### src/rtl/cpu_pkg.sv
// cpu_pkg: shared fetch widths, pc increment and fetch FSM state encoding
package cpu_pkg;
  localparam int PC_W = 64;
  localparam int INSTR_W = 32;
  localparam logic [PC_W-1:0] PC_INC = 64'd4;
  typedef enum logic [1:0] {ISSUE, WAIT, DISCARD, HOLD} fetch_state_e;
endpackage

### src/rtl/ifid_reg.sv
// ifid_reg: IF/ID pipeline register (flush_i > hold_i > load_i > bubble); outputs valid_o, instr_o, pc_o
module ifid_reg
  import cpu_pkg::*;
(
  input  logic               clk,
  input  logic               reset,
  input  logic               flush_i,
  input  logic               hold_i,
  input  logic               load_i,
  input  logic [INSTR_W-1:0] instr_i,
  input  logic [PC_W-1:0]    pc_i,
  output logic               valid_o,
  output logic [INSTR_W-1:0] instr_o,
  output logic [PC_W-1:0]    pc_o
);
  logic               valid_q, valid_d, take;
  logic [INSTR_W-1:0] instr_q, instr_d;
  logic [PC_W-1:0]    pc_q, pc_d;
  always_comb begin
    take    = !flush_i && !hold_i && load_i;
    valid_d = flush_i ? 1'b0 : hold_i ? valid_q : load_i;
    instr_d = take ? instr_i : instr_q;
    pc_d    = take ? pc_i : pc_q;
  end
  always_ff @(posedge clk) begin
    if (reset) begin
      valid_q <= 1'b0;
      instr_q <= '0;
      pc_q    <= '0;
    end else begin
      valid_q <= valid_d;
      instr_q <= instr_d;
      pc_q    <= pc_d;
    end
  end
  assign valid_o = valid_q;
  assign instr_o = instr_q;
  assign pc_o    = pc_q;
endmodule

### src/rtl/fetch_stage.sv
// fetch_stage: single-outstanding instruction fetch FSM; stall/redirect in, imem_req/imem_addr out, imem_ack/imem_rdata in, ifid_* out
module fetch_stage
  import cpu_pkg::*;
#(
  parameter logic [PC_W-1:0] RESET_PC = 64'h0
) (
  input  logic               clk,
  input  logic               reset,
  input  logic               stall,
  input  logic               redirect,
  input  logic [PC_W-1:0]    redirect_pc,
  output logic               imem_req,
  output logic [PC_W-1:0]    imem_addr,
  input  logic               imem_ack,
  input  logic [INSTR_W-1:0] imem_rdata,
  output logic               ifid_valid,
  output logic [INSTR_W-1:0] ifid_instr,
  output logic [PC_W-1:0]    ifid_pc
);
  fetch_state_e       state_q, state_d;
  logic [PC_W-1:0]    pc_q, pc_d, tgt_q, tgt_d;
  logic [INSTR_W-1:0] hold_q, hold_d, load_instr;
  logic               load;
  always_comb begin
    state_d    = state_q;
    pc_d       = pc_q;
    tgt_d      = tgt_q;
    hold_d     = hold_q;
    load       = 1'b0;
    load_instr = imem_rdata;
    imem_req   = 1'b0;
    case (state_q)
      ISSUE: begin
        if (redirect) pc_d = redirect_pc;
        else if (!stall) begin
          imem_req = 1'b1;
          state_d  = WAIT;
        end
      end
      WAIT: begin
        if (imem_ack) begin
          state_d = stall && !redirect ? HOLD : ISSUE;
          if (redirect) pc_d = redirect_pc;
          else if (stall) hold_d = imem_rdata;
          else begin
            load = 1'b1;
            pc_d = pc_q + PC_INC;
          end
        end else if (redirect) begin
          tgt_d   = redirect_pc;
          state_d = DISCARD;
        end
      end
      DISCARD: begin
        if (imem_ack) begin
          pc_d    = redirect ? redirect_pc : tgt_q;
          state_d = ISSUE;
        end else if (redirect) tgt_d = redirect_pc;
      end
      HOLD: begin
        if (redirect) begin
          hold_d  = '0;
          pc_d    = redirect_pc;
          state_d = ISSUE;
        end else if (!stall) begin
          load       = 1'b1;
          load_instr = hold_q;
          pc_d       = pc_q + PC_INC;
          state_d    = ISSUE;
        end
      end
      default: state_d = ISSUE;
    endcase
    if (reset) imem_req = 1'b0;
  end
  always_ff @(posedge clk) begin
    if (reset) begin
      state_q <= ISSUE;
      pc_q    <= RESET_PC;
      tgt_q   <= '0;
      hold_q  <= '0;
    end else begin
      state_q <= state_d;
      pc_q    <= pc_d;
      tgt_q   <= tgt_d;
      hold_q  <= hold_d;
    end
  end
  assign imem_addr = pc_q;
  ifid_reg u_ifid (
    .clk     (clk),
    .reset   (reset),
    .flush_i (redirect),
    .hold_i  (stall),
    .load_i  (load),
    .instr_i (load_instr),
    .pc_i    (pc_q),
    .valid_o (ifid_valid),
    .instr_o (ifid_instr),
    .pc_o    (ifid_pc)
  );
endmodule

### config.mk
export PLATFORM = ihp-sg13g2
export DESIGN_NAME = fetch_stage
export DESIGN_NICKNAME = d
export VERILOG_FILES = /design/src/rtl/cpu_pkg.sv /design/src/rtl/ifid_reg.sv /design/src/rtl/fetch_stage.sv
export SDC_FILE = /design/constraint.sdc
export NUM_CORES = 1
export LEC_CHECK = 0
export ABC_CLOCK_PERIOD_IN_PS = 3770
export BUFFER_PORTS_ARGS = -buffer_cell sg13g2_buf_2
export CORE_MARGIN = 20
export CORE_UTILIZATION = 45
export CTS_BUF_LIST = sg13g2_buf_16
export DETAILED_ROUTE_END_ITERATION = 10
export GPL_TIMING_DRIVEN = 0
export HOLD_SLACK_MARGIN = 0.15
export PLACE_DENSITY_LB_ADDON = 0.08
export SLEW_MARGIN = 10
export SYNTH_ARGS = -nofsm -noshare
export SYNTH_HDL_FRONTEND = slang
export SYNTH_SLANG_ARGS = --single-unit
### constraint.sdc
create_clock -name clk -period 3.77 [get_ports clk]
set_input_delay 0 -clock clk [delete_from_list [all_inputs] [get_ports clk]]
set_output_delay 0 -clock clk [all_outputs]
set_load 0.01 [all_outputs]
### ihp-sg13g2_excerpts/config.mk
# From ihp-sg13g2/config.mk (excerpt)
# The design's config.mk overrides what is set with ?=.
export DONT_USE_CELLS += \
sg13g2_lgcp_1 \
sg13g2_sighold \
sg13g2_slgcp_1 \
sg13g2_dfrbp_2
export IO_PLACER_V ?= Metal2
export IO_PLACER_H ?= Metal3
export CORE_MARGIN ?= 17.5
export PLACE_DENSITY ?= 0.65
export MIN_ROUTING_LAYER    ?= Metal2
export MAX_ROUTING_LAYER    ?= Metal5
### ihp-sg13g2_excerpts/tech.lef
# From ihp-sg13g2/lef/sg13g2_tech.lef (excerpt)
LAYER Metal1
  TYPE ROUTING ;
  DIRECTION HORIZONTAL ;
  PITCH 0.42 ;
  WIDTH 0.16 ;
END Metal1
LAYER Metal2
  TYPE ROUTING ;
  DIRECTION VERTICAL ;
  PITCH 0.48 ;
  WIDTH 0.20 ;
END Metal2
LAYER Metal3
  TYPE ROUTING ;
  DIRECTION HORIZONTAL ;
  PITCH 0.42 ;
  WIDTH 0.20 ;
END Metal3
LAYER Metal4
  TYPE ROUTING ;
  DIRECTION VERTICAL ;
  PITCH 0.48 ;
  WIDTH 0.20 ;
END Metal4
LAYER Metal5
  TYPE ROUTING ;
  DIRECTION HORIZONTAL ;
  PITCH 0.42 ;
  WIDTH 0.20 ;
END Metal5
# From ihp-sg13g2/lef/sg13g2_stdcell.lef (excerpt)
SITE CoreSite
  CLASS CORE ;
  SIZE 0.48 BY 3.78 ;
END CoreSite
### ihp-sg13g2_excerpts/setRC.tcl
# From ihp-sg13g2/setRC.tcl (excerpt)
# Resistance in kohm and capacitance in pF, per um of wire. Final timing uses extracted values instead.
set_layer_rc -layer Metal2 -resistance 2.53519E-03 -capacitance 1.69121E-04
set_layer_rc -layer Metal3 -resistance 1.54329E-03 -capacitance 1.82832E-04
set_layer_rc -layer Metal4 -resistance 6.31424E-04 -capacitance 1.66454E-04
set_layer_rc -layer Metal5 -resistance 6.84051E-04 -capacitance 8.57431E-05
set_wire_rc -signal -resistance 2.07259E-03 -capacitance 1.73072E-04
set_wire_rc -clock -resistance 2.48603E-03 -capacitance 1.44812E-04
### ihp-sg13g2_excerpts/cells.lib
/* Excerpt of the cell library that the flow read, with its values unchanged. Cells: for some kinds
   of gate, the type with the most total area after synthesis. It also covers part of the worst
   setup path after synthesis. Delay tables are given for some arcs of that path, cut to the rows
   and columns near its slews and loads. Where several tables fit an arc's edges, the slowest sets
   its delay; tables that set no delay on this path are left out. Other cells, attributes and tables
   are omitted. */
/* ihp-sg13g2/lib/sg13g2_stdcell_typ_1p20V_25C.lib */
library (sg13g2_stdcell_typ_1p20V_25C) {
  delay_model : table_lookup;
  capacitive_load_unit (1,pf);
  leakage_power_unit : "1pW";
  time_unit : "1ns";
  voltage_unit : "1V";
  nom_temperature : 25;
  nom_voltage : 1.2;
  operating_conditions (sg13g2_stdcell_typ_1p20V_25C) {
    process : 1;
    temperature : 25;
    voltage : 1.2;
  }
  lu_table_template (TIMING_DELAY_7x7ds1) {
    variable_1 : input_net_transition;
    variable_2 : total_output_net_capacitance;
  }
  cell (sg13g2_a21o_1) {
    area : 12.7008;
    pin (X) {
      direction : "output";
      function : "((A1*A2)+B1)";
      timing () {
        related_pin : "A1";
        timing_sense : positive_unate;
        timing_type : combinational;
        when : "!B1";
        cell_rise (TIMING_DELAY_7x7ds1) {
          index_1 ("0.0186, 0.0966");
          index_2 ("0.001, 0.0234, 0.039");
          values ( \
            "0.0807687, 0.15146, 0.195473", \
            "0.116643, 0.187459, 0.231451" \
          );
        }
      }
    }
    pin (A1) {
      direction : "input";
      capacitance : 0.00271758;
      rise_capacitance : 0.00270998;
      fall_capacitance : 0.00272519;
    }
    pin (A2) {
      direction : "input";
      capacitance : 0.00280734;
      rise_capacitance : 0.00285139;
      fall_capacitance : 0.00276328;
    }
    pin (B1) {
      direction : "input";
      capacitance : 0.00263163;
      rise_capacitance : 0.00269596;
      fall_capacitance : 0.00256731;
    }
  }
  cell (sg13g2_a21oi_1) {
    area : 9.072;
    cell_leakage_power : 114.477;
    pin (Y) {
      direction : "output";
      function : "!((A1*A2)+B1)";
    }
    pin (A1) {
      direction : "input";
      capacitance : 0.00301392;
      rise_capacitance : 0.00298592;
      fall_capacitance : 0.00304192;
    }
    pin (A2) {
      direction : "input";
      capacitance : 0.00304949;
      rise_capacitance : 0.00309582;
      fall_capacitance : 0.00300316;
    }
    pin (B1) {
      direction : "input";
      capacitance : 0.00287829;
      rise_capacitance : 0.0029488;
      fall_capacitance : 0.00280779;
    }
  }
  cell (sg13g2_dfrbpq_1) {
    area : 48.9888;
    cell_leakage_power : 510.516;
    pin (Q) {
      direction : "output";
      function : "IQ";
      timing () {
        related_pin : "CLK";
        timing_sense : non_unate;
        timing_type : rising_edge;
        cell_rise (TIMING_DELAY_7x7ds1) {
          index_1 ("0.0186, 0.0966, 0.174");
          index_2 ("0.001, 0.0234");
          values ( \
            "0.156312, 0.221556", \
            "0.193883, 0.259702", \
            "0.219552, 0.28525" \
          );
        }
      }
    }
    pin (CLK) {
      direction : "input";
      capacitance : 0.00276968;
      rise_capacitance : 0.00296935;
      fall_capacitance : 0.00253673;
    }
    pin (D) {
      direction : "input";
      capacitance : 0.00141962;
      rise_capacitance : 0.00140953;
      fall_capacitance : 0.00142972;
    }
    pin (RESET_B) {
      direction : "input";
      capacitance : 0.00508666;
      rise_capacitance : 0.00509659;
      fall_capacitance : 0.00507838;
    }
    ff (IQ,IQN) {
      clear : "RESET_B'";
      clocked_on : "CLK";
      next_state : "D";
    }
  }
  cell (sg13g2_nand2_1) {
    area : 7.2576;
    cell_leakage_power : 81.2456;
    pin (Y) {
      direction : "output";
      function : "!(A*B)";
    }
    pin (A) {
      direction : "input";
      capacitance : 0.00288593;
      rise_capacitance : 0.00292764;
      fall_capacitance : 0.00284422;
    }
    pin (B) {
      direction : "input";
      capacitance : 0.00297812;
      rise_capacitance : 0.00309603;
      fall_capacitance : 0.0028602;
    }
  }
  cell (sg13g2_nand4_1) {
    area : 10.8864;
    pin (Y) {
      direction : "output";
      function : "!(A*B*C*D)";
      timing () {
        related_pin : "B";
        timing_sense : negative_unate;
        timing_type : combinational;
        cell_fall (TIMING_DELAY_7x7ds1) {
          index_1 ("0.0186, 0.0966");
          index_2 ("0.001, 0.0234");
          values ( \
            "0.0712232, 0.249198", \
            "0.0971045, 0.281225" \
          );
        }
      }
    }
    pin (A) {
      direction : "input";
      capacitance : 0.00287103;
      rise_capacitance : 0.00290247;
      fall_capacitance : 0.00283958;
    }
    pin (B) {
      direction : "input";
      capacitance : 0.00301034;
      rise_capacitance : 0.00310698;
      fall_capacitance : 0.00291369;
    }
    pin (C) {
      direction : "input";
      capacitance : 0.00302907;
      rise_capacitance : 0.00313842;
      fall_capacitance : 0.00291972;
    }
    pin (D) {
      direction : "input";
      capacitance : 0.00299934;
      rise_capacitance : 0.00312127;
      fall_capacitance : 0.00287742;
    }
  }
  cell (sg13g2_nor2_1) {
    area : 7.2576;
    cell_leakage_power : 82.9235;
    pin (Y) {
      direction : "output";
      function : "!(A+B)";
    }
    pin (A) {
      direction : "input";
      capacitance : 0.00304068;
      rise_capacitance : 0.00301218;
      fall_capacitance : 0.00306918;
    }
    pin (B) {
      direction : "input";
      capacitance : 0.00291906;
      rise_capacitance : 0.00299277;
      fall_capacitance : 0.00284534;
    }
  }
  cell (sg13g2_nor4_2) {
    area : 21.7728;
    pin (Y) {
      direction : "output";
      function : "!(A+B+C+D)";
      timing () {
        related_pin : "A";
        timing_sense : negative_unate;
        timing_type : combinational;
        cell_rise (TIMING_DELAY_7x7ds1) {
          index_1 ("0.0186, 0.0966");
          index_2 ("0.001, 0.0468");
          values ( \
            "0.111204, 0.386114", \
            "0.13666, 0.41212" \
          );
        }
      }
    }
    pin (A) {
      direction : "input";
      capacitance : 0.00575888;
      rise_capacitance : 0.00569235;
      fall_capacitance : 0.0058254;
    }
    pin (B) {
      direction : "input";
      capacitance : 0.00571716;
      rise_capacitance : 0.00569981;
      fall_capacitance : 0.0057345;
    }
    pin (C) {
      direction : "input";
      capacitance : 0.00567206;
      rise_capacitance : 0.00570015;
      fall_capacitance : 0.00564397;
    }
    pin (D) {
      direction : "input";
      capacitance : 0.00553397;
      rise_capacitance : 0.00571868;
      fall_capacitance : 0.00534926;
    }
  }
  cell (sg13g2_or4_1) {
    area : 14.5152;
    pin (X) {
      direction : "output";
      function : "(A+B+C+D)";
      timing () {
        related_pin : "B";
        timing_sense : positive_unate;
        timing_type : combinational;
        cell_fall (TIMING_DELAY_7x7ds1) {
          index_1 ("0.0186, 0.0966, 0.174");
          index_2 ("0.001, 0.0234");
          values ( \
            "0.181325, 0.268258", \
            "0.207851, 0.294941", \
            "0.227657, 0.315357" \
          );
        }
      }
    }
    pin (A) {
      direction : "input";
      capacitance : 0.00258785;
      rise_capacitance : 0.00260102;
      fall_capacitance : 0.00257468;
    }
    pin (B) {
      direction : "input";
      capacitance : 0.00249715;
      rise_capacitance : 0.00253225;
      fall_capacitance : 0.00246206;
    }
    pin (C) {
      direction : "input";
      capacitance : 0.00246439;
      rise_capacitance : 0.00251537;
      fall_capacitance : 0.00241342;
    }
    pin (D) {
      direction : "input";
      capacitance : 0.00238229;
      rise_capacitance : 0.00248657;
      fall_capacitance : 0.00227801;
    }
  }
}
## Use of the excerpt's cells after synthesis

Instances and area:

| library cell | number | total area (um2) |
|---|---|---|
| dfrbpq_1 | 259 | 12688.1 |
| nand2_1 | 354 | 2569.2 |
| a21oi_1 | 194 | 1760.0 |
| nor2_1 | 152 | 1103.2 |
| a21o_1 | 25 | 317.5 |
| nand4_1 | 25 | 272.2 |
| nor4_2 | 6 | 130.6 |
| or4_1 | 6 | 87.1 |
| other types (25) | 720 | 7211.3 |
| total | 1741 | 26139.2 |

## Cell delays on the worst setup path before layout

Ideal clock, no wire load.

| start of the path | value |
|---|---|
| kind | register -> register |
| clock arrival at the launching flip-flop | 0.0000 ns |

Arcs:

| library cell | timing arc | edges | input slew (ns) | load (pF) | cell delay (ns) |
|---|---|---|---|---|---|
| dfrbpq_1 | CLK->Q | rise->rise | 0.0000 | 0.0187 | 0.1988 |
| buf_8 | A->X | rise->rise | 0.0851 | 0.0196 | 0.0955 |
| nand4_1 | B->Y | rise->fall | 0.0264 | 0.0036 | 0.0941 |
| buf_4 | A->X | fall->fall | 0.0822 | 0.0225 | 0.1080 |
| or4_1 | B->X | fall->fall | 0.0339 | 0.0036 | 0.1964 |
| buf_4 | A->X | fall->fall | 0.0438 | 0.0204 | 0.0881 |
| nor4_2 | A->Y | fall->rise | 0.0313 | 0.0300 | 0.2895 |
| a21o_1 | A2->X | rise->rise | 0.3101 | 0.0027 | 0.1798 |
| a21o_1 | A1->X | rise->rise | 0.0332 | 0.0031 | 0.0940 |
| a221oi_1 | B2->Y | rise->fall | 0.0310 | 0.0014 | 0.0565 |

| at the end point | value |
|---|---|
| data arrival time | 1.4009 ns |
| required time | 3.6344 ns |
| slack | 2.2335 ns |

==> out/qor.yml <==
hpwl_mm: 66.9
htree_levels: 3
start_util: 0.456
clock.fmax_mhz: 398
first_global_vias: 15300
synth_simple_gate_area_frac: 0.245
die_area_mm2: 0.0790
criticalPathCategory: "reg2reg"
rows: 63
root_buffer: "buf_16"
critPathArrivalTime_ns: 2.64
tightest_slew_ns: 0.502
p_int_uw: 6000
grt_setup_unrepaired: "false"
slew_headroom: 0.800
required_ns: 3.89
synth_top_flop_cell: "dfrbpq_1"
clk_pin_slew_worst_paths_ns: 0.03
status: "complete, no violations"
vias: 15500
drc: 0
tns_ns: 0
total_power_uw: 7360
leakage_uw: 1.58
grt_util_all_layers: 0.134
synth.distinct_cells: 33
drt_iter0_markers: 1200
gp_congestion: 0.544
routedWlPerCell_um: 32.7
hp-class: "in2reg"
ctsResizeCount: 0
maxSlewViolCount: 0
syn_to_final_growth_pct: 34.6
grt_max_degree: 9
sequentialPowerShare: 0.526
grt_pass1_wl_mm: 120
dr_wl_metal4_mm: 6.17
swShare: 0.185
yosys_warnings: 1
setup_viol: 0
die_y_um: 281
period_minus_slack_ns: 2.51
syn_avg_cell_area_um2: 15.0
final_cell_mix: "nand2_1 (354), buf_2 (279), buf_1 (267)"
final_common_cell: "nand2_1"
clockBufferDepth: 3
n_fill_cell: 3098
cts_tree: "built"
routed.top_layer: "Metal5"
dieWidth_um: 281
num_antenna_cells: 0
avgViaCountPerCell: 6.12
max-vdd-ir-drop_mv: 5.58
hold_viol: 0
drt_wl_total_mm: 82.9
layout.nets: 2630
combPwrFrac: 0.085
clock_power_share: 0.389
firstDrtPassIters: 5
synthXorXnorAreaFrac: 0.00333
ys_ff_latch: 259
io_buffer_count: 258
synth.cell_area_mm2: 0.0261
worst-path-max-fanout: 8
cap_violations: 0
cts_sinks: 259
antenna_found_initial: 0
num_tap_cells: 0
ant_nets: 0
syn_inst: 1741
fp.coreArea_mm2: 0.0573
finClkSkew_ns: 0.0105
synth_compound_area_frac: 0.162
drv_fanout: 0
ys_seq_area_frac: 0.485
route.metal3.wl_mm: 37.0
numCtsBuffers: 42
synth_comb_area_leader: "simple AND/OR/NAND/NOR gates"
end_kind: "flip-flop"
cts_setup_buffers: 0
crit_path_start_kind: "flip-flop"
drive_gt1_frac: 0.138
fin_crit_sh: 0.667
powerDensity_mw_per_mm2: 209
power_switching_uw: 1360
wl_metal2_mm: 39.5
synthMuxAreaShare: 0.0375
clk_latency_ns: 0.27
holdBufCountCts: 99
design.portCount: 263
grt_overflow: 0
through the flow:
step | cell area (um^2) | utilization | worst slack [ns] | hold slack [ns] | instances
finish | 35200 | 0.614 | 1.26 | 0.211 | 2535
detailed placement | 31300 | 0.546 | 1.21 | 0.184 | 2386
global route | 35200 | 0.614 | 1.00 | 0.188 | 2535
floorplan | 28000 | - | 2.23 | 0.106 | 1999
CTS | 35200 | 0.614 | 1.18 | 0.152 | 2535
global placement | 30400 | 0.530 | 1.76 | 0.179 | 2257
cell families (layout without fill, tap and decap cells):
kind of cell,count (synthesis),in the layout
and+or+nand+nor,766,766
AOI/OAI and AO/OA,426,426
DFF,259,259
buffers and inverters,229,765
muxes,54,54
xor gates and xnor gates,6,6
other,1,259
routing by layer:
layer,global-route usage,up-vias
Metal1,-,7544
Metal2,0.326,7270
Metal3,0.214,674
Metal4,0.00900,31
Metal5,0,-
flip-flops by register name, indices dropped and copies added, names as in the netlist:
name	flops
u_ifid.pc_o	64
u_ifid.instr_o	32
tgt_q	64
hold_q	32
state_q	2
u_ifid.valid_o	1
imem_addr	64
worst paths after layout:
check	slack, ns	from	to	cells after the start
worst max register to register	1.26	state_q[0]	u_ifid.instr_o[11]	12
worst min register to register	0.29	u_ifid.pc_o[47]	u_ifid.pc_o[47]	2
worst max-delay path	1.26	state_q[0]	u_ifid.instr_o[11]	12
worst min-delay path	0.21	redirect	hold_q[11]	5
worst max-delay path, stage by stage, from the launching register on:
cell and delay (ns):
dfrbpq_1 0.17, buf_2 0.08, buf_1 0.16, nand2b_1 0.17, nor3_1 0.13, buf_1 0.17
buf_1 0.36, buf_1 0.24, buf_1 0.24, buf_1 0.19, buf_1 0.26, nand2_1 0.10
a21oi_1 0.09
final cells by class:
type | instances | area, um^2 | area share
flip-flops and latches | 259 | 12700 | 0.361
multi-input cells | 1252 | 11700 | 0.333
repair buffers | 486 | 4890 | 0.139
clock buffers | 50 | 2270 | 0.0645
tie cells | 259 | 1880 | 0.0534
plain buffers | 172 | 1440 | 0.0408
inverters | 57 | 310 | 0.00882
power by group through the flow:
stage	sequential, uW	clock, uW	combinational [uW]
floorplan	3900	0	276
global placement	3900	0	504
detailed placement	3900	0	542
CTS	3880	2870	614
global route	3880	2970	678
finish	3880	2860	626
synth_stat cells (21+ instances only):
cell type  count  area (um^2)
buf_2         21          191
a22oi_1       72          781
nor2_1       152         1100
a21o_1        25          318
nand2_1      354         2570
a221oi_1      28          406
mux2_1        54          980
buf_1        138         1000
nor3_1        68          617
inv_1         57          310
a21oi_1      194         1760
dfrbpq_1     259        12700
nand3_1       51          463
nand4_1       25          272
o21ai_1      107          971
Note: power is estimated with default switching activity, not from simulation.
